The PDK used here is IHP SG13G2 with a modified .lib file: the timing, capacitance and power values were changed, while the .lef, .gds and wire RC files are unchanged. All results below are for the modified .lib, and differ from what the original PDK gives.

==> src/rtl/br_unit.sv <==
// Branch/JALR resolution stage: resolves the EX instruction against the fetch prediction,
// registers a one-cycle-late redirect, trains a table of 2-bit counters and counts branches.
module br_unit #(
    parameter int XLEN      = 64,
    parameter int BHT_DEPTH = 64,
    parameter int CNT_W     = 32
) (
    input  logic             clk,
    input  logic             rst_n,
    input  logic             ex_valid,
    input  logic [XLEN-1:0]  ex_pc,
    input  logic [31:0]      ex_ir,
    input  logic [XLEN-1:0]  ex_r1,
    input  logic [XLEN-1:0]  ex_r2,
    input  logic             ex_pr_taken,
    input  logic             stall,
    input  logic             flush,
    input  logic [XLEN-1:0]  lk_pc,
    output logic             lk_taken,
    output logic             res_valid,
    output logic             redirect,
    output logic [XLEN-1:0]  redirect_addr,
    output logic             misalign,
    output logic [CNT_W-1:0] br_cnt,
    output logic [CNT_W-1:0] miss_cnt
);

    localparam int IW = $clog2(BHT_DEPTH);
    localparam logic [6:0] OP_BR   = 7'b1100011;
    localparam logic [6:0] OP_JALR = 7'b1100111;

    // Two-bit saturating counter step toward taken (up=1) or not-taken (up=0).
    function automatic logic [1:0] sat_step(input logic [1:0] cur, input logic up);
        logic [1:0] res;
        if (up) begin
            res = (cur == 2'b11) ? 2'b11 : cur + 2'b01;
        end else begin
            res = (cur == 2'b00) ? 2'b00 : cur - 2'b01;
        end
        return res;
    endfunction

    logic [1:0]      bht_r [BHT_DEPTH];
    logic            res_valid_r, redirect_r, misalign_r;
    logic [XLEN-1:0] redirect_addr_r;
    logic [CNT_W-1:0] br_cnt_r, miss_cnt_r;

    logic [IW-1:0]   ex_idx_s, lk_idx_s;
    logic [6:0]      opcode_s;
    logic [2:0]      funct3_s;
    logic            cap_s, is_br_s, is_jalr_s, cond_s, f3_ok_s, out_en_s;
    logic [XLEN-1:0] imm_b_s, imm_i_s, br_tgt_s, jalr_sum_s, jalr_tgt_s, pc4_s;
    logic            nxt_valid_s, nxt_redir_s, nxt_mis_s;
    logic [XLEN-1:0] nxt_addr_s;
    logic            bht_we_s, br_inc_s, miss_inc_s;
    logic [1:0]      bht_nxt_s;
    logic            unused_bits_s;

    assign opcode_s   = ex_ir[6:0];
    assign funct3_s   = ex_ir[14:12];
    assign cap_s      = ex_valid & ~stall & ~flush;
    assign is_br_s    = (opcode_s == OP_BR);
    assign is_jalr_s  = (opcode_s == OP_JALR);
    assign ex_idx_s   = ex_pc[IW+1:2];
    assign lk_idx_s   = lk_pc[IW+1:2];
    assign imm_b_s    = {{(XLEN-13){ex_ir[31]}}, ex_ir[31], ex_ir[7], ex_ir[30:25], ex_ir[11:8], 1'b0};
    assign imm_i_s    = {{(XLEN-12){ex_ir[31]}}, ex_ir[31:20]};
    assign br_tgt_s   = ex_pc + imm_b_s;
    assign jalr_sum_s = ex_r1 + imm_i_s;
    assign jalr_tgt_s = {jalr_sum_s[XLEN-1:1], 1'b0};
    assign pc4_s      = ex_pc + {{(XLEN-3){1'b0}}, 3'b100};
    // Registered outputs move on a free cycle, or when a flush overrides a stall.
    assign out_en_s   = ~stall | flush;

    // Lookup reads the stored value, so a same-cycle update is not visible yet.
    assign lk_taken = bht_r[lk_idx_s][1];

    assign res_valid     = res_valid_r;
    assign redirect      = redirect_r;
    assign redirect_addr = redirect_addr_r;
    assign misalign      = misalign_r;
    assign br_cnt        = br_cnt_r;
    assign miss_cnt      = miss_cnt_r;

    assign unused_bits_s = ^{ex_ir[19:15], jalr_sum_s[0], lk_pc[1:0], lk_pc[XLEN-1:IW+2]};

    // Branch condition evaluation; funct3 010/011 is flagged illegal and resolves not-taken.
    always_comb begin
        cond_s  = 1'b0;
        f3_ok_s = 1'b1;
        case (funct3_s)
            3'b000:  cond_s = (ex_r1 == ex_r2);
            3'b001:  cond_s = (ex_r1 != ex_r2);
            3'b100:  cond_s = ($signed(ex_r1) <  $signed(ex_r2));
            3'b101:  cond_s = ($signed(ex_r1) >= $signed(ex_r2));
            3'b110:  cond_s = (ex_r1 <  ex_r2);
            3'b111:  cond_s = (ex_r1 >= ex_r2);
            default: begin
                cond_s  = 1'b0;
                f3_ok_s = 1'b0;
            end
        endcase
    end

    // Next output values and training/count enables for the captured instruction.
    always_comb begin
        nxt_valid_s = 1'b0;
        nxt_redir_s = 1'b0;
        nxt_mis_s   = 1'b0;
        nxt_addr_s  = redirect_addr_r;
        bht_we_s    = 1'b0;
        br_inc_s    = 1'b0;
        miss_inc_s  = 1'b0;
        if (cap_s && is_br_s) begin
            nxt_valid_s = 1'b1;
            nxt_redir_s = (cond_s != ex_pr_taken);
            nxt_addr_s  = cond_s ? br_tgt_s : pc4_s;
            nxt_mis_s   = cond_s & br_tgt_s[1];
            bht_we_s    = f3_ok_s;
            br_inc_s    = f3_ok_s;
            miss_inc_s  = f3_ok_s & (cond_s != ex_pr_taken);
        end else if (cap_s && is_jalr_s) begin
            nxt_valid_s = 1'b1;
            nxt_redir_s = 1'b1;
            nxt_addr_s  = jalr_tgt_s;
            nxt_mis_s   = jalr_tgt_s[1];
        end else begin
            nxt_valid_s = 1'b0;
        end
    end

    assign bht_nxt_s = sat_step(bht_r[ex_idx_s], cond_s);

    // Resolution output registers.
    always_ff @(posedge clk or negedge rst_n) begin
        if (!rst_n) begin
            res_valid_r     <= 1'b0;
            redirect_r      <= 1'b0;
            misalign_r      <= 1'b0;
            redirect_addr_r <= {XLEN{1'b0}};
        end else if (out_en_s) begin
            res_valid_r     <= nxt_valid_s;
            redirect_r      <= nxt_redir_s;
            misalign_r      <= nxt_mis_s;
            redirect_addr_r <= nxt_addr_s;
        end
    end

    // Branch history table training.
    always_ff @(posedge clk or negedge rst_n) begin
        if (!rst_n) begin
            for (int i = 0; i < BHT_DEPTH; i++) begin
                bht_r[i] <= 2'b01;
            end
        end else if (bht_we_s) begin
            bht_r[ex_idx_s] <= bht_nxt_s;
        end
    end

    // Performance counters, wrapping.
    always_ff @(posedge clk or negedge rst_n) begin
        if (!rst_n) begin
            br_cnt_r   <= {CNT_W{1'b0}};
            miss_cnt_r <= {CNT_W{1'b0}};
        end else begin
            if (br_inc_s) begin
                br_cnt_r <= br_cnt_r + {{(CNT_W-1){1'b0}}, 1'b1};
            end
            if (miss_inc_s) begin
                miss_cnt_r <= miss_cnt_r + {{(CNT_W-1){1'b0}}, 1'b1};
            end
        end
    end

endmodule

==> config.mk <==
export PLATFORM = ihp-sg13g2
export DESIGN_NAME = br_unit
export DESIGN_NICKNAME = d
export VERILOG_FILES = /design/src/rtl/br_unit.sv
export SDC_FILE = /design/constraint.sdc
export NUM_CORES = 1
export LEC_CHECK = 0
export ABC_AREA = 1
export BUFFER_PORTS_ARGS = -buffer_cell sg13g2_buf_2
export CAP_MARGIN = 20
export CORE_ASPECT_RATIO = 0.6
export CORE_UTILIZATION = 25
export CTS_CLUSTER_SIZE = 8
export DETAILED_ROUTE_END_ITERATION = 10
export GPL_ROUTABILITY_DRIVEN = 0
export HOLD_SLACK_MARGIN = 0.02
export LIB_FILES = /design/modified/sg13g2_stdcell_typ_1p20V_25C.lib
export PLACE_DENSITY_LB_ADDON = 0.3
export SETUP_SLACK_MARGIN = 0.4
export SYNTH_ARGS = -nofsm -noshare
export SYNTH_HDL_FRONTEND = slang
export SYNTH_SLANG_ARGS = --single-unit
==> constraint.sdc <==
create_clock -name clk -period 5.8 [get_ports clk]
set_clock_uncertainty 0.2 [all_clocks]
set_input_delay 0.29 -clock clk [delete_from_list [all_inputs] [get_ports clk]]
set_output_delay 0.29 -clock clk [all_outputs]
set_load 0.05 [all_outputs]
==> ihp-sg13g2_excerpts/config.mk <==
# From ihp-sg13g2/config.mk (excerpt)
# A value set with ?= is a default, which the design's own settings replace.
export DONT_USE_CELLS += \
sg13g2_lgcp_1 \
sg13g2_sighold \
sg13g2_slgcp_1 \
sg13g2_dfrbp_2
export IO_PLACER_V ?= Metal2
export IO_PLACER_H ?= Metal3
export CORE_MARGIN ?= 17.5
export PLACE_DENSITY ?= 0.65
export MIN_ROUTING_LAYER    ?= Metal2
export MAX_ROUTING_LAYER    ?= Metal5
==> ihp-sg13g2_excerpts/tech.lef <==
# From ihp-sg13g2/lef/sg13g2_tech.lef (excerpt)
LAYER Metal1
  TYPE ROUTING ;
  DIRECTION HORIZONTAL ;
  PITCH 0.42 ;
  WIDTH 0.16 ;
END Metal1
LAYER Metal2
  TYPE ROUTING ;
  DIRECTION VERTICAL ;
  PITCH 0.48 ;
  WIDTH 0.20 ;
END Metal2
LAYER Metal3
  TYPE ROUTING ;
  DIRECTION HORIZONTAL ;
  PITCH 0.42 ;
  WIDTH 0.20 ;
END Metal3
LAYER Metal4
  TYPE ROUTING ;
  DIRECTION VERTICAL ;
  PITCH 0.48 ;
  WIDTH 0.20 ;
END Metal4
LAYER Metal5
  TYPE ROUTING ;
  DIRECTION HORIZONTAL ;
  PITCH 0.42 ;
  WIDTH 0.20 ;
END Metal5
# From ihp-sg13g2/lef/sg13g2_stdcell.lef (excerpt)
SITE CoreSite
  CLASS CORE ;
  SIZE 0.48 BY 3.78 ;
END CoreSite
==> ihp-sg13g2_excerpts/setRC.tcl <==
# From ihp-sg13g2/setRC.tcl (excerpt)
# Resistance in kohm and capacitance in pF, per um of wire. Final timing uses extracted values instead.
set_layer_rc -layer Metal2 -resistance 2.53519E-03 -capacitance 1.69121E-04
set_layer_rc -layer Metal3 -resistance 1.54329E-03 -capacitance 1.82832E-04
set_layer_rc -layer Metal4 -resistance 6.31424E-04 -capacitance 1.66454E-04
set_layer_rc -layer Metal5 -resistance 6.84051E-04 -capacitance 8.57431E-05
set_wire_rc -signal -resistance 2.07259E-03 -capacitance 1.73072E-04
set_wire_rc -clock -resistance 2.48603E-03 -capacitance 1.44812E-04
==> ihp-sg13g2_excerpts/modified/cells.lib <==
/* Modified .lib (not the original IHP SG13G2 values) */
/* Excerpt of the modified library that the flow read. It holds, for a selection of cell families,
   the type with the most instances after synthesis (run 1). Some cells of the worst setup path
   after synthesis (run 1) are included. Some of that path's arcs have their delay table, with only
   the index points near the path's slews and loads. Of an arc's conditions, only those that set its
   delay on the path are kept. The other tables are samples, cut to their first index points. Other
   cells, attributes and tables are omitted. */
/* /design/modified/sg13g2_stdcell_typ_1p20V_25C.lib (modified) */
library (sg13g2_stdcell_typ_1p20V_25C) {
  delay_model : table_lookup;
  capacitive_load_unit (1,pf);
  leakage_power_unit : "1pW";
  time_unit : "1ns";
  voltage_unit : "1V";
  input_threshold_pct_fall : 50;
  input_threshold_pct_rise : 50;
  nom_voltage : 1.2;
  output_threshold_pct_fall : 50;
  output_threshold_pct_rise : 50;
  slew_lower_threshold_pct_fall : 20;
  slew_lower_threshold_pct_rise : 20;
  slew_upper_threshold_pct_fall : 80;
  slew_upper_threshold_pct_rise : 80;
  power_lut_template (POWER_7x7ds1) {
    variable_1 : input_transition_time;
    variable_2 : total_output_net_capacitance;
  }
  lu_table_template (TIMING_DELAY_7x7ds1) {
    variable_1 : input_net_transition;
    variable_2 : total_output_net_capacitance;
  }
  power_lut_template (passive_POWER_7x1ds1) {
    variable_1 : input_transition_time;
  }
  cell (sg13g2_a21oi_1) {
    area : 9.072;
    cell_leakage_power : 123.635;
    pin (Y) {
      direction : "output";
      function : "!((A1*A2)+B1)";
      max_capacitance : 0.3;
      timing () {
        related_pin : "A1";
        timing_sense : negative_unate;
        timing_type : combinational;
        cell_rise (TIMING_DELAY_7x7ds1) {
          index_1 ("0.0186, 0.0966");
          index_2 ("0.001, 0.0234");
          values ( \
            "0.055354, 0.21087", \
            "0.0857244, 0.249171" \
          );
        }
      }
    }
    pin (A1) {
      direction : "input";
      capacitance : 0.00262211;
    }
    pin (A2) {
      direction : "input";
      capacitance : 0.00265306;
    }
    pin (B1) {
      direction : "input";
      capacitance : 0.00250411;
    }
  }
  cell (sg13g2_and2_1) {
    area : 9.072;
    cell_leakage_power : 127.977;
    pin (X) {
      direction : "output";
      function : "(A*B)";
      max_capacitance : 0.3;
      timing () {
        related_pin : "A";
        timing_sense : positive_unate;
        timing_type : combinational;
        cell_rise (TIMING_DELAY_7x7ds1) {
          index_1 ("0.0186, 0.0966, 0.174");
          index_2 ("0.001, 0.0234");
          values ( \
            "0.0662975, 0.135082", \
            "0.0984872, 0.168245", \
            "0.119611, 0.190195" \
          );
        }
      }
    }
    pin (A) {
      direction : "input";
      capacitance : 0.00226288;
    }
    pin (B) {
      direction : "input";
      capacitance : 0.00225715;
    }
  }
  cell (sg13g2_buf_1) {
    area : 7.2576;
    cell_leakage_power : 179.817;
    pin (X) {
      direction : "output";
      function : "A";
      max_capacitance : 0.3;
      timing () {
        related_pin : "A";
        timing_sense : positive_unate;
        timing_type : combinational;
        cell_rise (TIMING_DELAY_7x7ds1) {
          index_1 ("0.0186, 0.0966, 0.174");
          index_2 ("0.001, 0.0234, 0.039");
          values ( \
            "0.0511919, 0.118774, 0.163658", \
            "0.0854635, 0.153705, 0.198661", \
            "0.106902, 0.175902, 0.220773" \
          );
        }
      }
    }
    pin (A) {
      direction : "input";
      capacitance : 0.00194652;
    }
  }
  cell (sg13g2_dfrbpq_1) {
    area : 48.9888;
    cell_leakage_power : 602.409;
    pin (Q) {
      direction : "output";
      function : "IQ";
      max_capacitance : 0.3;
      timing () {
        related_pin : "CLK";
        timing_sense : non_unate;
        timing_type : rising_edge;
        cell_rise (TIMING_DELAY_7x7ds1) {
          index_1 ("0.0186, 0.0966");
          index_2 ("0.0234, 0.039, 0.0648");
          values ( \
            "0.323472, 0.386713, 0.491643", \
            "0.379165, 0.442576, 0.546983" \
          );
        }
      }
    }
    pin (CLK) {
      direction : "input";
      capacitance : 0.00252041;
      internal_power () {
        rise_power (passive_POWER_7x1ds1) {
          index_1 ("0.0186, 0.0966");
          values ( \
            "0.0079537, 0.00767556" \
          );
        }
      }
    }
    pin (D) {
      direction : "input";
      capacitance : 0.00129185;
    }
    pin (RESET_B) {
      direction : "input";
      capacitance : 0.00462886;
    }
    ff (IQ,IQN) {
      clear : "RESET_B'";
      clocked_on : "CLK";
      next_state : "D";
    }
  }
  cell (sg13g2_inv_1) {
    area : 5.4432;
    cell_leakage_power : 60.4831;
    pin (Y) {
      direction : "output";
      function : "!(A)";
      max_capacitance : 0.3;
      timing () {
        related_pin : "A";
        timing_sense : negative_unate;
        timing_type : combinational;
        cell_fall (TIMING_DELAY_7x7ds1) {
          index_1 ("0.0186, 0.0966, 0.174");
          index_2 ("0.001, 0.0234");
          values ( \
            "0.0222699, 0.080806", \
            "0.0444463, 0.131992", \
            "0.0564556, 0.170122" \
          );
        }
      }
      internal_power () {
        related_pin : "A";
        rise_power (POWER_7x7ds1) {
          index_1 ("0.0186, 0.0966, 0.174");
          index_2 ("0.001, 0.0234");
          values ( \
            "0.00106286, 0.00136677", \
            "0.00106254, 0.0011976", \
            "0.00119098, 0.0011586" \
          );
        }
      }
    }
    pin (A) {
      direction : "input";
      capacitance : 0.00255203;
    }
  }
  cell (sg13g2_nand2_1) {
    area : 7.2576;
    cell_leakage_power : 143.805;
    pin (Y) {
      direction : "output";
      function : "!(A*B)";
      max_capacitance : 0.3;
      timing () {
        related_pin : "A";
        timing_sense : negative_unate;
        timing_type : combinational;
        cell_fall (TIMING_DELAY_7x7ds1) {
          index_1 ("0.3294, 0.6408");
          index_2 ("0.001, 0.0234");
          values ( \
            "0.126668, 0.390876", \
            "0.164522, 0.516382" \
          );
        }
      }
    }
    pin (A) {
      direction : "input";
      capacitance : 0.0032611;
    }
    pin (B) {
      direction : "input";
      capacitance : 0.00336528;
    }
  }
  cell (sg13g2_nor2_1) {
    area : 7.2576;
    cell_leakage_power : 97.0205;
    pin (Y) {
      direction : "output";
      function : "!(A+B)";
      max_capacitance : 0.3;
      timing () {
        related_pin : "A";
        timing_sense : negative_unate;
        timing_type : combinational;
        cell_rise (TIMING_DELAY_7x7ds1) {
          index_1 ("0.0186, 0.0966, 0.174");
          index_2 ("0.001, 0.0234");
          values ( \
            "0.0373336, 0.153896", \
            "0.0583934, 0.181596", \
            "0.0698365, 0.205764" \
          );
        }
      }
      internal_power () {
        related_pin : "B";
        rise_power (POWER_7x7ds1) {
          index_1 ("0.0186, 0.0966, 0.174");
          index_2 ("0.001, 0.0234");
          values ( \
            "0.00180351, 0.00214083", \
            "0.00173615, 0.00193633", \
            "0.00186057, 0.00191847" \
          );
        }
      }
    }
    pin (A) {
      direction : "input";
      capacitance : 0.00264539;
    }
    pin (B) {
      direction : "input";
      capacitance : 0.00253958;
    }
  }
  cell (sg13g2_nor2b_1) {
    area : 9.072;
    pin (Y) {
      direction : "output";
      function : "!(A+!B_N)";
      max_capacitance : 0.3;
      timing () {
        related_pin : "A";
        timing_sense : negative_unate;
        timing_type : combinational;
        cell_rise (TIMING_DELAY_7x7ds1) {
          index_1 ("0.0186, 0.0966, 0.174");
          index_2 ("0.001, 0.0234, 0.039");
          values ( \
            "0.0314366, 0.149598, 0.229848", \
            "0.0518461, 0.18099, 0.261342", \
            "0.0628485, 0.210754, 0.292373" \
          );
        }
      }
    }
    pin (A) {
      direction : "input";
      capacitance : 0.00254343;
    }
    pin (B_N) {
      direction : "input";
      capacitance : 0.00197136;
    }
  }
  cell (sg13g2_nor2b_2) {
    area : 12.7008;
    pin (Y) {
      direction : "output";
      function : "!(A+!B_N)";
      max_capacitance : 0.6;
      timing () {
        related_pin : "A";
        timing_sense : negative_unate;
        timing_type : combinational;
        cell_rise (TIMING_DELAY_7x7ds1) {
          index_1 ("0.0186, 0.0966");
          index_2 ("0.001, 0.0468, 0.078");
          values ( \
            "0.0273425, 0.148557, 0.228812", \
            "0.0456617, 0.179996, 0.260376" \
          );
        }
      }
    }
    pin (A) {
      direction : "input";
      capacitance : 0.00493434;
    }
    pin (B_N) {
      direction : "input";
      capacitance : 0.00233201;
    }
  }
  cell (sg13g2_o21ai_1) {
    area : 9.072;
    cell_leakage_power : 110.177;
    pin (Y) {
      direction : "output";
      function : "!((A1+A2)*B1)";
      max_capacitance : 0.3;
      timing () {
        related_pin : "A1";
        timing_sense : negative_unate;
        timing_type : combinational;
        cell_rise (TIMING_DELAY_7x7ds1) {
          index_1 ("0.0186, 0.0966, 0.174");
          index_2 ("0.001, 0.0234, 0.039");
          values ( \
            "0.0614942, 0.205737, 0.304505", \
            "0.0877204, 0.235549, 0.334578", \
            "0.104773, 0.261064, 0.360455" \
          );
        }
      }
    }
    pin (A1) {
      direction : "input";
      capacitance : 0.00370871;
    }
    pin (A2) {
      direction : "input";
      capacitance : 0.00367466;
    }
    pin (B1) {
      direction : "input";
      capacitance : 0.00353059;
    }
  }
  cell (sg13g2_or4_1) {
    area : 14.5152;
    cell_leakage_power : 172.512;
    pin (X) {
      direction : "output";
      function : "(A+B+C+D)";
      max_capacitance : 0.3;
      timing () {
        related_pin : "A";
        timing_sense : positive_unate;
        timing_type : combinational;
        cell_rise (TIMING_DELAY_7x7ds1) {
          index_1 ("0.0186, 0.0966");
          index_2 ("0.001, 0.0234");
          values ( \
            "0.0601195, 0.1221", \
            "0.0984607, 0.160305" \
          );
        }
      }
    }
    pin (A) {
      direction : "input";
      capacitance : 0.00243258;
    }
    pin (B) {
      direction : "input";
      capacitance : 0.00234732;
    }
    pin (C) {
      direction : "input";
      capacitance : 0.00231653;
    }
    pin (D) {
      direction : "input";
      capacitance : 0.00223935;
    }
  }
  cell (sg13g2_xnor2_1) {
    area : 14.5152;
    cell_leakage_power : 257.092;
    pin (Y) {
      direction : "output";
      function : "!(A^B)";
      max_capacitance : 0.3;
      timing () {
        related_pin : "B";
        timing_sense : positive_unate;
        timing_type : combinational;
        when : "A";
        cell_rise (TIMING_DELAY_7x7ds1) {
          index_1 ("0.0186, 0.0966, 0.174");
          index_2 ("0.001, 0.0234");
          values ( \
            "0.0939392, 0.186156", \
            "0.138457, 0.232754", \
            "0.167917, 0.263448" \
          );
        }
      }
    }
    pin (A) {
      direction : "input";
      capacitance : 0.00460987;
    }
    pin (B) {
      direction : "input";
      capacitance : 0.00417241;
    }
  }
}
Results with the modified .lib:
# Yosys cells after proc, flatten, opt, wreduce, memory -nomap -nowiden
# Index checks and enable logic that the tools add are counted.
dict set report op_classes {
  addsub 7
  n_mux 24
  order_cmp 7
  n_reduce_logical 8
  n_bitwise 9
  n_eq_ne 11
}
# op count
set op_table {}
lappend op_table {{$mux 64} 3}
lappend op_table {{$add 64x64->64} 2}
lappend op_table {{$bwmux 128} 1}
lappend op_table {{$ge 64x64->1} 2}
lappend op_table {{$lt 64x64->1} 2}
lappend op_table {{$add 32x1->32 const B} 2}
lappend op_table {{$add 64x3->64 const B} 1}
lappend op_table {{$eq 64x64->1} 1}
lappend op_table {{$ne 64x64->1} 1}
lappend op_table {{$bmux 2 s6} 2}
lappend op_table {{$mux 2} 8}
lappend op_table {{$eq 7x7->1 const B} 2}
lappend op_table {{$ge 7x7->1 const B} 2}
lappend op_table {{$not 6->7} 2}
lappend op_table {{$demux 2 s6} 1}
lappend op_table {{$eq 3x3->1 const B} 4}
lappend op_table {{$mux 1} 8}
lappend op_table {{$lt 7x1->1 const B} 1}
lappend op_table {{$pmux 1 s6} 1}
lappend op_table {{$reduce_or 6->1} 1}
lappend op_table {{$and 1x1->1} 4}
lappend op_table {{$eq 3x1->1 const B} 1}
lappend op_table {{$logic_and 1x1->1} 3}
lappend op_table {{$logic_not 3->1} 1}
lappend op_table {{other kinds (9)} 10}
dict set report word_totals {
  output_inout_bits 132
  register_bits 259
  wordCells 136
}

# Depth between registers and ports, before layout
# Gate-level depths: netlist (run 1).
dict set report depth {
  depth_word 8
  mapped_depth 54
  ltp_nobuf 54
}

# Worst setup path after synthesis (run 1)
# Ideal clock, no wire load.
dict set report synth_path {
  kind {flip-flop to flip-flop}
  startpoint {register miss_cnt_r[0] (netlist: miss_cnt[0])}
  endpoint {register miss_cnt_r[29] (netlist: miss_cnt[29])}
  slack_ns 2.309
  n_path_buf 0
  arrival_time_ns 3.111
  path_stages_with_launch 55
  required_ns 5.421
  period_less_slack_ns 3.491
  cell_sequence {dfrbpq_1 nand2_1 nor2b_1 inv_2 nor2b_1 inv_2 nor2b_2 inv_2 nor2b_1 inv_1 nor2b_1 inv_1 nor2b_1 inv_2 nor2b_1 inv_1 nor2b_1 inv_1 [19 not listed] inv_2 nor2b_1 inv_2 nor2b_2 inv_2 nor2b_1 inv_4 nor2_2 inv_2 nor2_1 inv_2 nor4_2 inv_2 nor2_1 inv_1 nor2_1 xnor2_1 inv_1}
}
dict set report synth_via {
  elab_chain_cells 1
}
# item line
set synth_rtl {}
lappend synth_rtl {{start, declared} 46} ;# logic [CNT_W-1:0] br_cnt_r, miss_cnt_r;
lappend synth_rtl {{start signal, assigned} 164} ;# miss_cnt_r <= {CNT_W{1'b0}};
lappend synth_rtl {{start signal, assigned} 170} ;# miss_cnt_r <= miss_cnt_r + {{(CNT_W-1){1'b0}}, 1'b1};
lappend synth_rtl {{$add 32x1->32} 170}
# No other way between the ends.
# A chain may end at the register's enable or synchronous reset.

# Final worst setup path (run 1)
dict set report layout_path {
  startpoint {input ex_r1[1]}
  endpoint {register bht_r[83] (netlist name)}
}
dict set report layout_via {
  elab_chain_cells 4
}
# item line
set layout_rtl {}
lappend layout_rtl {{start, declared} 13} ;# input logic [XLEN-1:0] ex_r1,
lappend layout_rtl {{$ge 64x64->1 (tied with other cells)} 97} ;# 3'b111: cond_s = (ex_r1 >= ex_r2);
lappend layout_rtl {{$pmux 1 s6 *} 91} ;# case (funct3_s)
lappend layout_rtl {{$mux 2 *} 35} ;# if (up) begin
lappend layout_rtl {{$bwmux 128 *} 156} ;# bht_r[ex_idx_s] <= bht_nxt_s;
lappend layout_rtl {{end signal, assigned by index} 156}
lappend layout_rtl {{end, declared} 43} ;# logic [1:0] bht_r [BHT_DEPTH];
# Mark *: on every way between the ends. The rest lies on a longest branch, timed or not.

# Cells and area after synthesis (run 1), for the excerpt's cell types
# cell_type count area_um2
set synth_cells_by_type {}
lappend synth_cells_by_type {nor2_1 1018 7388.2}
lappend synth_cells_by_type {inv_1 727 3957.2}
lappend synth_cells_by_type {a21oi_1 362 3284.1}
lappend synth_cells_by_type {dfrbpq_1 259 12688.1}
lappend synth_cells_by_type {nor2b_1 230 2086.6}
lappend synth_cells_by_type {buf_1 177 1284.6}
lappend synth_cells_by_type {xnor2_1 149 2162.8}
lappend synth_cells_by_type {o21ai_1 123 1115.9}
lappend synth_cells_by_type {nand2_1 112 812.9}
lappend synth_cells_by_type {and2_1 15 136.1}
lappend synth_cells_by_type {nor2b_2 10 127.0}
lappend synth_cells_by_type {or4_1 1 14.5}
lappend synth_cells_by_type {{types not in the excerpt (25)} 737 8174.8}
lappend synth_cells_by_type {total 3920 43232.6}

# Worst setup path after synthesis (run 1), arc by arc
# Ideal clock, no wire load.
dict set report synth_path_start {
  kind {flip-flop to flip-flop}
  launch_clock_arrival_ns 0.0000
}
# cell_type arc edges in_slew_ns load_pF arc_delay_ns t_out_ns
set synth_path_arcs {}
lappend synth_path_arcs {dfrbpq_1 {CLK to Q} {rise to rise} 0.0000 0.0579 0.4505 0.4505}
lappend synth_path_arcs {nand2_1 {A to Y} {rise to fall} 0.3526 0.0052 0.1796 0.6301}
lappend synth_path_arcs {nor2b_1 {A to Y} {fall to rise} 0.1422 0.0051 0.0842 0.7143}
lappend synth_path_arcs {inv_2 {A to Y} {rise to fall} 0.0730 0.0052 0.0401 0.7545}
lappend synth_path_arcs {nor2b_1 {A to Y} {fall to rise} 0.0264 0.0051 0.0555 0.8100}
lappend synth_path_arcs {inv_2 {A to Y} {rise to fall} 0.0583 0.0075 0.0399 0.8499}
lappend synth_path_arcs {nor2b_2 {A to Y} {fall to rise} 0.0274 0.0051 0.0405 0.8904}
lappend synth_path_arcs {inv_2 {A to Y} {rise to fall} 0.0417 0.0052 0.0314 0.9218}
lappend synth_path_arcs {nor2b_1 {A to Y} {fall to rise} 0.0204 0.0026 0.0404 0.9622}
lappend synth_path_arcs {inv_1 {A to Y} {rise to fall} 0.0407 0.0052 0.0409 1.0031}
lappend synth_path_arcs {nor2b_1 {A to Y} {fall to rise} 0.0296 0.0026 0.0429 1.0460}
lappend synth_path_arcs {inv_1 {A to Y} {rise to fall} 0.0407 0.0052 0.0409 1.0869}
lappend synth_path_arcs {{[31 not listed]} - - - - - -}
lappend synth_path_arcs {inv_4 {A to Y} {rise to fall} 0.0932 0.0099 0.0441 2.4908}
lappend synth_path_arcs {nor2_2 {B to Y} {fall to rise} 0.0294 0.0051 0.0417 2.5325}
lappend synth_path_arcs {inv_2 {A to Y} {rise to fall} 0.0404 0.0052 0.0310 2.5635}
lappend synth_path_arcs {nor2_1 {B to Y} {fall to rise} 0.0202 0.0051 0.0538 2.6173}
lappend synth_path_arcs {inv_2 {A to Y} {rise to fall} 0.0585 0.0122 0.0480 2.6654}
lappend synth_path_arcs {nor4_2 {D to Y} {fall to rise} 0.0352 0.0051 0.0824 2.7478}
lappend synth_path_arcs {inv_2 {A to Y} {rise to fall} 0.0994 0.0076 0.0522 2.8000}
lappend synth_path_arcs {nor2_1 {B to Y} {fall to rise} 0.0354 0.0026 0.0445 2.8445}
lappend synth_path_arcs {inv_1 {A to Y} {rise to fall} 0.0430 0.0052 0.0420 2.8865}
lappend synth_path_arcs {nor2_1 {A to Y} {fall to rise} 0.0304 0.0042 0.0573 2.9438}
lappend synth_path_arcs {xnor2_1 {B to Y} {rise to rise} 0.0481 0.0026 0.1174 3.0612}
lappend synth_path_arcs {inv_1 {A to Y} {rise to fall} 0.1256 0.0013 0.0502 3.1115}
dict set report synth_path_end {
  arrival_time_ns 3.1115
  required_ns 5.4209
  slack_ns 2.3095
}

Results with the modified .lib:
==> impl_metrics.ini, run 1 <==
[pwr]
p_switching_mw = 1.21
power_density_mw_per_mm2 = 81.7
p_leak_nw = 8200
pwr-share-seq_pct = 45.1
p_clk_share_pct = 33.7
p_int_mw = 2.71
swShare_pct = 30.9
combPwrFrac_pct = 21.2
vdd_drop_max_mv = 1.95

[worst_setup_path]
crit_fanout = 8
crit_path_frequent_cell = a21oi_1
r2r_end = miss_cnt[29]
r2r_start = miss_cnt[0]
crit_type = in -> reg
cp_top_family = compound AO/OA/AOI/OAI gates
slowest_stage = o21ai_1
critPathMaxStageDelay_ps = 610
critical_path_buf_inv_count = 8
start_kind = input pin
reg2reg_slack_ps = 2200
r2r_cells = 54
crit_arrival_ps = 4340
end_kind = register
crit_required_ps = 5690

[die]
dieArea_mm2 = 0.204
die_w_um = 572
rows = 84
initial_core_util_pct = 25.4
fp.dieH_um = 357
io_pins = 426
n_tap_cell = 0
core_area_mm2 = 0.170

[hold_path]
worstHoldStart = ex_ir[4]
hold_depth = 4
min_path_type = in -> reg
hold_end = redirect_addr[2]

[routing]
drt-total-wl_mm = 140
ant_nets = 0
via_per_inst = 5.82
vias = 24900
drc = 0
dr.pass1.iters = 5
wl_metal2_mm = 58.0
highest_layer = Metal5
route.metal3.wl_mm = 79.6
drtIter0Drc = 981
wl_metal4_mm = 2.10
wl_per_cell_um = 32.6

[sta]
finalHoldViolCount = 0
holdWs_ps = 132
setup_viol = 0
fin_crit_sh_pct = 76.7
grt_setup_unrepaired = false
fin_crit_ps = 4450
max-slew-margin-rel_pct = 62.2
drv_slew = 0
drv_fanout = 0
tightest_slew_ps = 947
fmaxAchievable_mhz = 225
fin_setup_tns_ps = 0

[logic_synthesis]
synthFlopType = dfrbpq_1
synth_cells = 3920
syn_area_mm2 = 0.0432
synth.avg_cell_area_um2 = 11.0
ys.warnings.count = 1
ys_seq_elements = 259
ys_seq_area_share_pct = 29.3
synth_cell_type_count = 37
syn_nets = 4214

[clocking]
cts_buffers = 42
cts_tree = built
clk_latency_ps = 290
cts-root-buf = buf_16
clockBufferDepth = 3
clkTransAtPathRegs_ps = 30
postCtsSetupBuffers = 0
numClockSinks = 259
ctsHtreeMaxLevel = 3

[placement]
hpwl_mm = 120
portBuffers = 362

[finish]
diodes = 0
area_delta_synth_final_pct = 11.3
nNetsFinal = 4576
drive_gt1_share_pct = 12.5

[global_routing]
grt_max_degree = 9
grt_remaining_overflow = 0
antenna_found_initial = 1
grt_pass1_vias = 26400
grtUsageTotal_pct = 8.62
grt_pass1_wl_mm = 199

[job]
cap_violations = 0

[outcome]
outcome = completed
-- state kept, by name (all words and copies together), names as in the netlist --
signal	count
miss_cnt	32
res_valid	1
misalign	1
br_cnt	32
redirect_addr	64
bht_r	128
redirect	1
-- synthesized netlist by cell type (all sizes together), types with 72 or more instances --
cell type | n | area share (%)
a21oi | 363 | 7.6
a22oi | 72 | 1.8
buf | 225 | 4.6
dfrbpq | 259 | 29
inv | 778 | 10
nand2 | 113 | 1.9
nor2 | 1046 | 18
nor2b | 240 | 5.1
nor3 | 312 | 6.8
o21ai | 123 | 2.6
xnor2 | 149 | 5.0
xor2 | 73 | 2.5
-- area by class of cell --
cell class	instances	area, um2
repair buffers	543	4610
flip-flops and latches	259	12700
clock buffers	50	2270
multi-input cells	2658	24200
inverters	778	4360
fillers	12100	122000
-- through the flow --
step	worst slack [ps]	std cells	instance area, um2	total power, mW	utilization (%)
after floorplan	2310	3920	43200	2.32	-
after global placement	1070	4237	45800	2.61	26.9
after detailed placement	950	4237	45800	2.61	26.9
after CTS	1280	4288	48100	3.94	28.3
after global routing	862	4288	48100	4.12	28.3
final	1350	4288	48100	3.93	28.3
-- worst register-to-register path: cells and delay by family, from the launching register on --
kind / cells / stage delay (ps)
flip-flops: 1 / 300
XOR/XNOR: 1 / 140
buffers and inverters: 26 / 1170
AND/OR/NAND/NOR: 27 / 1640
-- logic make-up (layout without fill, tap and decap cells) --
family | after synthesis | count (layout) | synth area share [%]
buffers and inverters | 1003 | 1371 | 14.7
XOR/XNOR | 222 | 222 | 7.45
AO/OA/AOI/OAI | 602 | 602 | 13.5
AND/OR/NAND/NOR | 1834 | 1834 | 35.0
flip-flops | 259 | 259 | 29.3
-- timing repair --
action                    4_1_cts  5_1_grt
hold endpoints to repair        1        0
hold buffers                    1        0
gates resized for setup         0        0
-- power groups by stage --
stage	combinational, mW	clock (mW)	sequential [mW]
floorplan	0.486	0	1.83
global placement	0.822	0	1.79
detailed placement	0.826	0	1.79
CTS	0.829	1.33	1.77
global route	0.938	1.41	1.78
finish	0.832	1.33	1.77
-- worst max-delay path by stage --
stage | from | to | slack (ps) | cells after the start
3_3_place_gp | ex_r1[4] | bht_r[83] | 1070 | 23
4_1_cts | ex_r1[4] | bht_r[83] | 1280 | 23
5_1_grt | ex_r1[4] | bht_r[49] | 860 | 23
6_report | ex_r1[1] | bht_r[83] | 1350 | 25
3_5_place_dp | ex_r1[4] | bht_r[77] | 950 | 23
2_1_floorplan | miss_cnt[0] | miss_cnt[29] | 2310 | 54
-- cell usage in the layout (no fill, tap or decap), drive strengths merged, types with 66 or more instances in the layout --
| cell type | count |
|---|---|
| o21ai | 123 |
| a21oi | 363 |
| nor4 | 66 |
| buf | 592 |
| nor2b | 240 |
| nand2 | 113 |
| dfrbpq | 259 |
| nor3 | 312 |
| xor2 | 73 |
| inv | 778 |
| a22oi | 72 |
| xnor2 | 149 |
| nor2 | 1046 |
-- routing by layer --
layer	vias to the layer above	track usage, %
Metal1	13100	-
Metal2	11500	15.7
Metal3	349	18.3
Metal4	15	0.0772
Metal5	-	0
No activity file was read; power rests on OpenSTA's default activity.
==> inputs of run 2 (changes only) <==
ABC_AREA = 0   (was 1)
clock period = 3.6 ns   (was 5.8 ns; I/O delays follow)
Results with the modified .lib:
==> run 2 against run 1 <==
First-iteration DRC count rose by 25%; largest power group unchanged; clock-buffer cell count unchanged; critical path depth is 11 lower; die area decreased by 3.4%; wire length is 3.7% higher; clock power increased by 59%; final area grew 5.1%.
==> impl_metrics.ini, run 2 <==
[sta]
tightest_slew_ps = 613
grt_setup_unrepaired = true
worst_slack_ps = 346
fin_setup_tns_ps = 0
max-slew-margin-rel_pct = 75.6
drv_slew = 0
fin_crit_ps = 3250
fin_crit_sh_pct = 90.4
holdWs_ps = 58.6
fmaxAchievable_mhz = 307
finalHoldViolCount = 0
drv_fanout = 0
setup_viol = 0

[logic_synthesis]
synthTopCellsByArea = dfrbpq_1 30%, mux2_1 9.5%, xnor2_1 5.5%, buf_1 5.1%, o21ai_1 4.1%
netlist.area_leader.share_pct = 30.5
synth_cells = 2969
ys_seq_area_share_pct = 30.5
synthFlopType = dfrbpq_1
syn_area_mm2 = 0.0416
synth.avg_cell_area_um2 = 14.0
synth_cell_type_count = 38
ys_seq_elements = 259
yosys.area.top_type = dfrbpq_1
yosys-top-cells-count = 291 x buf_1, 259 x dfrbpq_1, 225 x nand2_1
syn_nets = 3263
ys.warnings.count = 1
synth.most_common_cell = buf_1

[clocking]
numClockSinks = 259
clk_latency_ps = 290
ctsHtreeMaxLevel = 3
cts-root-buf = buf_16
cts_buffers = 42
clockBufferDepth = 3
cts_tree = built
clkTransAtPathRegs_ps = 30

[pwr]
swShare_pct = 28.7
p_leak_nw = 7980
pwr-share-seq_pct = 45.3
combPwrFrac_pct = 21.2
p_switching_mw = 1.81
power_density_mw_per_mm2 = 125
vdd_drop_max_mv = 3.77
p_clk_share_pct = 33.4
p_int_mw = 4.50

[die]
fp.dieH_um = 351
io_pins = 426
core_area_mm2 = 0.165
dieArea_mm2 = 0.197
die_w_um = 562
initial_core_util_pct = 25.2
n_tap_cell = 0
rows = 83

[global_routing]
grt_pass1_vias = 25000
grt_remaining_overflow = 0
grt_pass1_wl_mm = 200
grtUsageTotal_pct = 9.10
grt_max_degree = 9
antenna_found_initial = 0

[worst_setup_path]
crit_required_ps = 3490
critPathMaxStageDelay_ps = 480
crit_arrival_ps = 3150
crit_type = in -> reg
crit_fanout = 7
slowest_stage = a221oi_1
critical_path_cell_count = 14
end_kind = register
r2r_cells = 18
critical_path_buf_inv_count = 3
crit_chain = dlygate4sd3_1, buf_2, nand2b_1, nor3_1, nor2_1, nor3_1, nand3_1, a221oi_1, nor4_1, buf_1, a22oi_1, mux2_1, xor2_1, o21ai_1
start_kind = input pin
crit_path_frequent_cell = nor3_1
cp_top_family = simple AND/OR/NAND/NOR gates

[placement]
portBuffers = 362
place_inst = 3429
dpl_cell_area_mm2 = 0.0451
dp_slack_ps = -412
hpwl_mm = 123

[finish]
layout_commonest_cell = buf_1
nNetsFinal = 3884
final_cell_count_no_fill = 3596
layout_common_cells = 442 x buf_1, 436 x buf_2, 254 x dfrbpq_1
drive_gt1_share_pct = 17.1
diodes = 0
largest_register = bht_r
area_delta_synth_final_pct = 21.5
largest_reg_flops = 128
fin_area_mm2 = 0.0506

[routing]
drc = 0
wl_metal2_mm = 57.9
wl_per_cell_um = 40.4
drt-total-wl_mm = 145
ant_nets = 0
via_per_inst = 6.52
route.metal3.wl_mm = 82.3
wl_metal4_mm = 3.07
dr.pass1.iters = 5
drtIter0Drc = 1231
vias = 23500
highest_layer = Metal5

[hold_path]
min_path_type = in -> reg
hold_depth = 3

[job]
cap_violations = 0

[outcome]
outcome = completed
run 2: worst paths after layout:
path,from,to,slack [ps]
min in group asynchronous,rst_n,br_cnt[9],230
max reg2reg,br_cnt[4],br_cnt[30],620
max,ex_pc[36],redirect_addr[58],350
max in group asynchronous,rst_n,bht_r[118],2090
min reg2reg,br_cnt[31],br_cnt[31],190
min,flush,res_valid,60
run 2: cell families (layout without fill, tap and decap cells):
| kind of cell | Yosys count | after routing | share of synthesized area, % |
|---|---|---|---|
| XOR/XNOR | 242 | 242 | 8.44 |
| AND/OR/NAND/NOR | 1257 | 1257 | 27.9 |
| buffers and inverters | 491 | 1118 | 9.75 |
| AO/OA/AOI/OAI | 477 | 477 | 11.7 |
| multiplexers | 243 | 243 | 11.7 |
| flip-flops | 259 | 259 | 30.5 |
run 2: cell type report:
type	count	area [um2]
Multi-Input combinational cell	2219	25000
Timing Repair Buffer	975	10100
Inverter	93	510
Clock buffer	50	2270
Fill cell	11200	114000
Sequential cell	259	12700
run 2: per-stage QoR:
step | total power, mW | util [%]
global route | 6.55 | 30.6
floorplan | 3.55 | -
detailed placement | 3.98 | 27.3
global placement | 3.98 | 27.3
CTS | 6.10 | 29.1
finish | 6.32 | 30.6
run 2: repair_timing:
| action | CTS | global route |
|---|---|---|
| resized for setup | 31 | 200 |
| endpoints found under the setup margin | 228 | 219 |
| hold buffers | 25 | 2 |
| hold endpoints to repair | 25 | 2 |
| setup buffers | 20 | 70 |
| pin swaps | 27 | 68 |
run 2: metal layers:
metal	vias to the layer above	global-route usage, %
Metal1	11700	-
Metal5	-	0.393
Metal4	73	0.0996
Metal2	11100	16.2
Metal3	531	19.2
run 2: tightest hold or removal path: stages:
cell	delay (ps)
buf_2	60
nor2b_1	80
a21o_1	160
run 2: power by group through the flow:
stage / registers [mW] / logic [mW] / clock network (mW)
after global routing: 2.87 / 1.45 / 2.24
after CTS: 2.86 / 1.12 / 2.11
after floorplan: 2.94 / 0.609 / 0
final: 2.86 / 1.34 / 2.11
after detailed placement: 2.89 / 1.09 / 0
after global placement: 2.89 / 1.09 / 0
==> inputs of run 3 (changes only) <==
PLACE_DENSITY = 0.41   (was unset)
PLACE_DENSITY_LB_ADDON = unset   (was 0.3)
Results with the modified .lib:
==> run 3 against run 2 <==
Global-route usage is 0.16 points higher; utilization fell by 0.92 points; hold slack gained 23 ps; wire length is 1.6% higher; largest cell class unchanged; critical path type unchanged; combinational power down 9%; fmax down 3.6%; clock-buffer cell count did not move; worst setup slack worse by 120 ps; via count shrank 2.0%; first-iteration DRC count shrank 11%; largest power group unchanged; register-to-register slack gained 110 ps; die area unchanged.
==> impl_metrics.ini, run 3 (synthesis results as in run 2) <==
[job]
cap_violations = 0

[global_routing]
grtUsageTotal_pct = 9.26
metal4_usage_pct = 0.0148
grt_pass1_vias = 25200
grt_max_degree = 9
grt_remaining_overflow = 0
grt_use_metal2_pct = 16.1
busiest_layer = Metal3
antenna_found_initial = 0
grt.metal3_usage_pct = 20.0
grt_pass1_wl_mm = 202

[worst_setup_path]
crit_required_ps = 3490
r2r_cells = 15
reg2reg_slack_ps = 730
end_kind = register
start_kind = input pin
r2r_start = br_cnt[0]
crit_path_frequent_cell = buf_1
crit_arrival_ps = 3260
r2r_end = br_cnt[30]
critical_path_buf_inv_count = 13
crit_fanout = 3
cp_top_family = buffers and inverters
crit_type = in -> reg
slowest_stage = mux2_2
critPathMaxStageDelay_ps = 360

[finish]
nNetsFinal = 3798
layout_common_cells = 413 x buf_2, 379 x buf_1, 254 x dfrbpq_1
drive_gt1_share_pct = 16.4
final_core_util_pct = 29.7
diodes = 0
final_cell_count_no_fill = 3510
largest_reg_flops = 128
area_delta_synth_final_pct = 17.9
largest_register = bht_r
layout_commonest_cell = buf_2

[sta]
fmaxAchievable_mhz = 296
grt_setup_unrepaired = true
max-slew-margin-rel_pct = 78.4
drv_fanout = 0
fin_crit_ps = 3380
setup_viol = 0
fin_crit_sh_pct = 93.8
tightest_slew_ps = 542
finalHoldViolCount = 0
worst_slack_ps = 223
drv_slew = 0

[placement]
hpwl_mm = 125
place_inst = 3366
portBuffers = 362
dp_slack_ps = -466

[outcome]
outcome = completed

[die]
rows = 83
io_pins = 426
fp.dieH_um = 351
dieArea_mm2 = 0.197
n_tap_cell = 0
die_w_um = 562
initial_core_util_pct = 25.2
core_area_mm2 = 0.165

[routing]
via_per_inst = 6.55
vias = 23000
drt-total-wl_mm = 147
dr.pass1.iters = 5
drc = 0
drtIter0Drc = 1100
ant_nets = 0
wl_per_cell_um = 42.0

[pwr]
power_density_mw_per_mm2 = 126
vdd_drop_max_mv = 3.70
p_leak_nw = 8020

[hold_path]
worstHoldStart = ex_pc[5]
min_path_type = in -> reg
hold_depth = 3
hold_end = redirect_addr[5]

[clocking]
cts-root-buf = buf_16
cts_tree = built
ctsHtreeMaxLevel = 3
cts_buffers = 42
clockBufferDepth = 3
numClockSinks = 259
clkTransAtPathRegs_ps = 30
clk_latency_ps = 290
## run 3: per-stage QoR
stage	area [um2]	TNS (ps)	total power [mW]	hold WS, ps
final	49100	0	6.19	81.7
after global routing	49100	0	6.43	25.5
after CTS	47800	0	6.13	25.4
after detailed placement	44600	-69190	3.99	196
after global placement	44600	-76230	3.99	195
after floorplan	41600	0	3.55	122
## run 3: timing repair
action | in CTS | in global routing
hold buffers | 30 | 10
resized for setup | 36 | 111
setup buffers | 26 | 28
setup endpoints to repair | 225 | 223
endpoints found under the hold margin | 31 | 11
pin swaps | 27 | 52
## run 3: per-layer routing
metal / wire, um / vias to the layer above / share of wire (%)
Metal1: - / 11600 / -
Metal2: 59000 / 11100 / 40
Metal3: 85700 / 300 / 58
Metal4: 1420 / 37 / 0.96
Metal5: 1360 / - / 0.92
## run 3: final cells by class
type,instances,area (um2)
fill,11300,116000
multi-input combinational,2219,25100
sequential,259,12700
timing repair buffer,889,8530
clock buffer,50,2270
inverter,93,510
## run 3: how the worst max path moves through the flow
stage / start / endpoint / slack (ps) / cells past startpoint
CTS: ex_r1[46] / redirect_addr[54] / 400 / 17
global placement: ex_r1[50] / bht_r[25] / -490 / 19
finish: ex_r2[45] / redirect_addr[21] / 220 / 26
floorplan: br_cnt[4] / br_cnt[31] / 410 / 18
detailed placement: ex_r1[50] / bht_r[23] / -470 / 19
global route: ex_r1[45] / miss_cnt[5] / 230 / 26
## run 3: worst register-to-register path, delay by kind of cell, from the launching register on
| kind | cells | stage delay, ps |
|---|---|---|
| xor+xnor | 1 | 120 |
| simple gates | 12 | 1810 |
| flops | 1 | 290 |
| buf+inv | 2 | 290 |
## run 3: power breakdown
group	total (mW)	switching [mW]	internal [mW]
logic	1.22	0.813	0.405
registers	2.86	0.0232	2.84
clock network	2.10	0.947	1.15
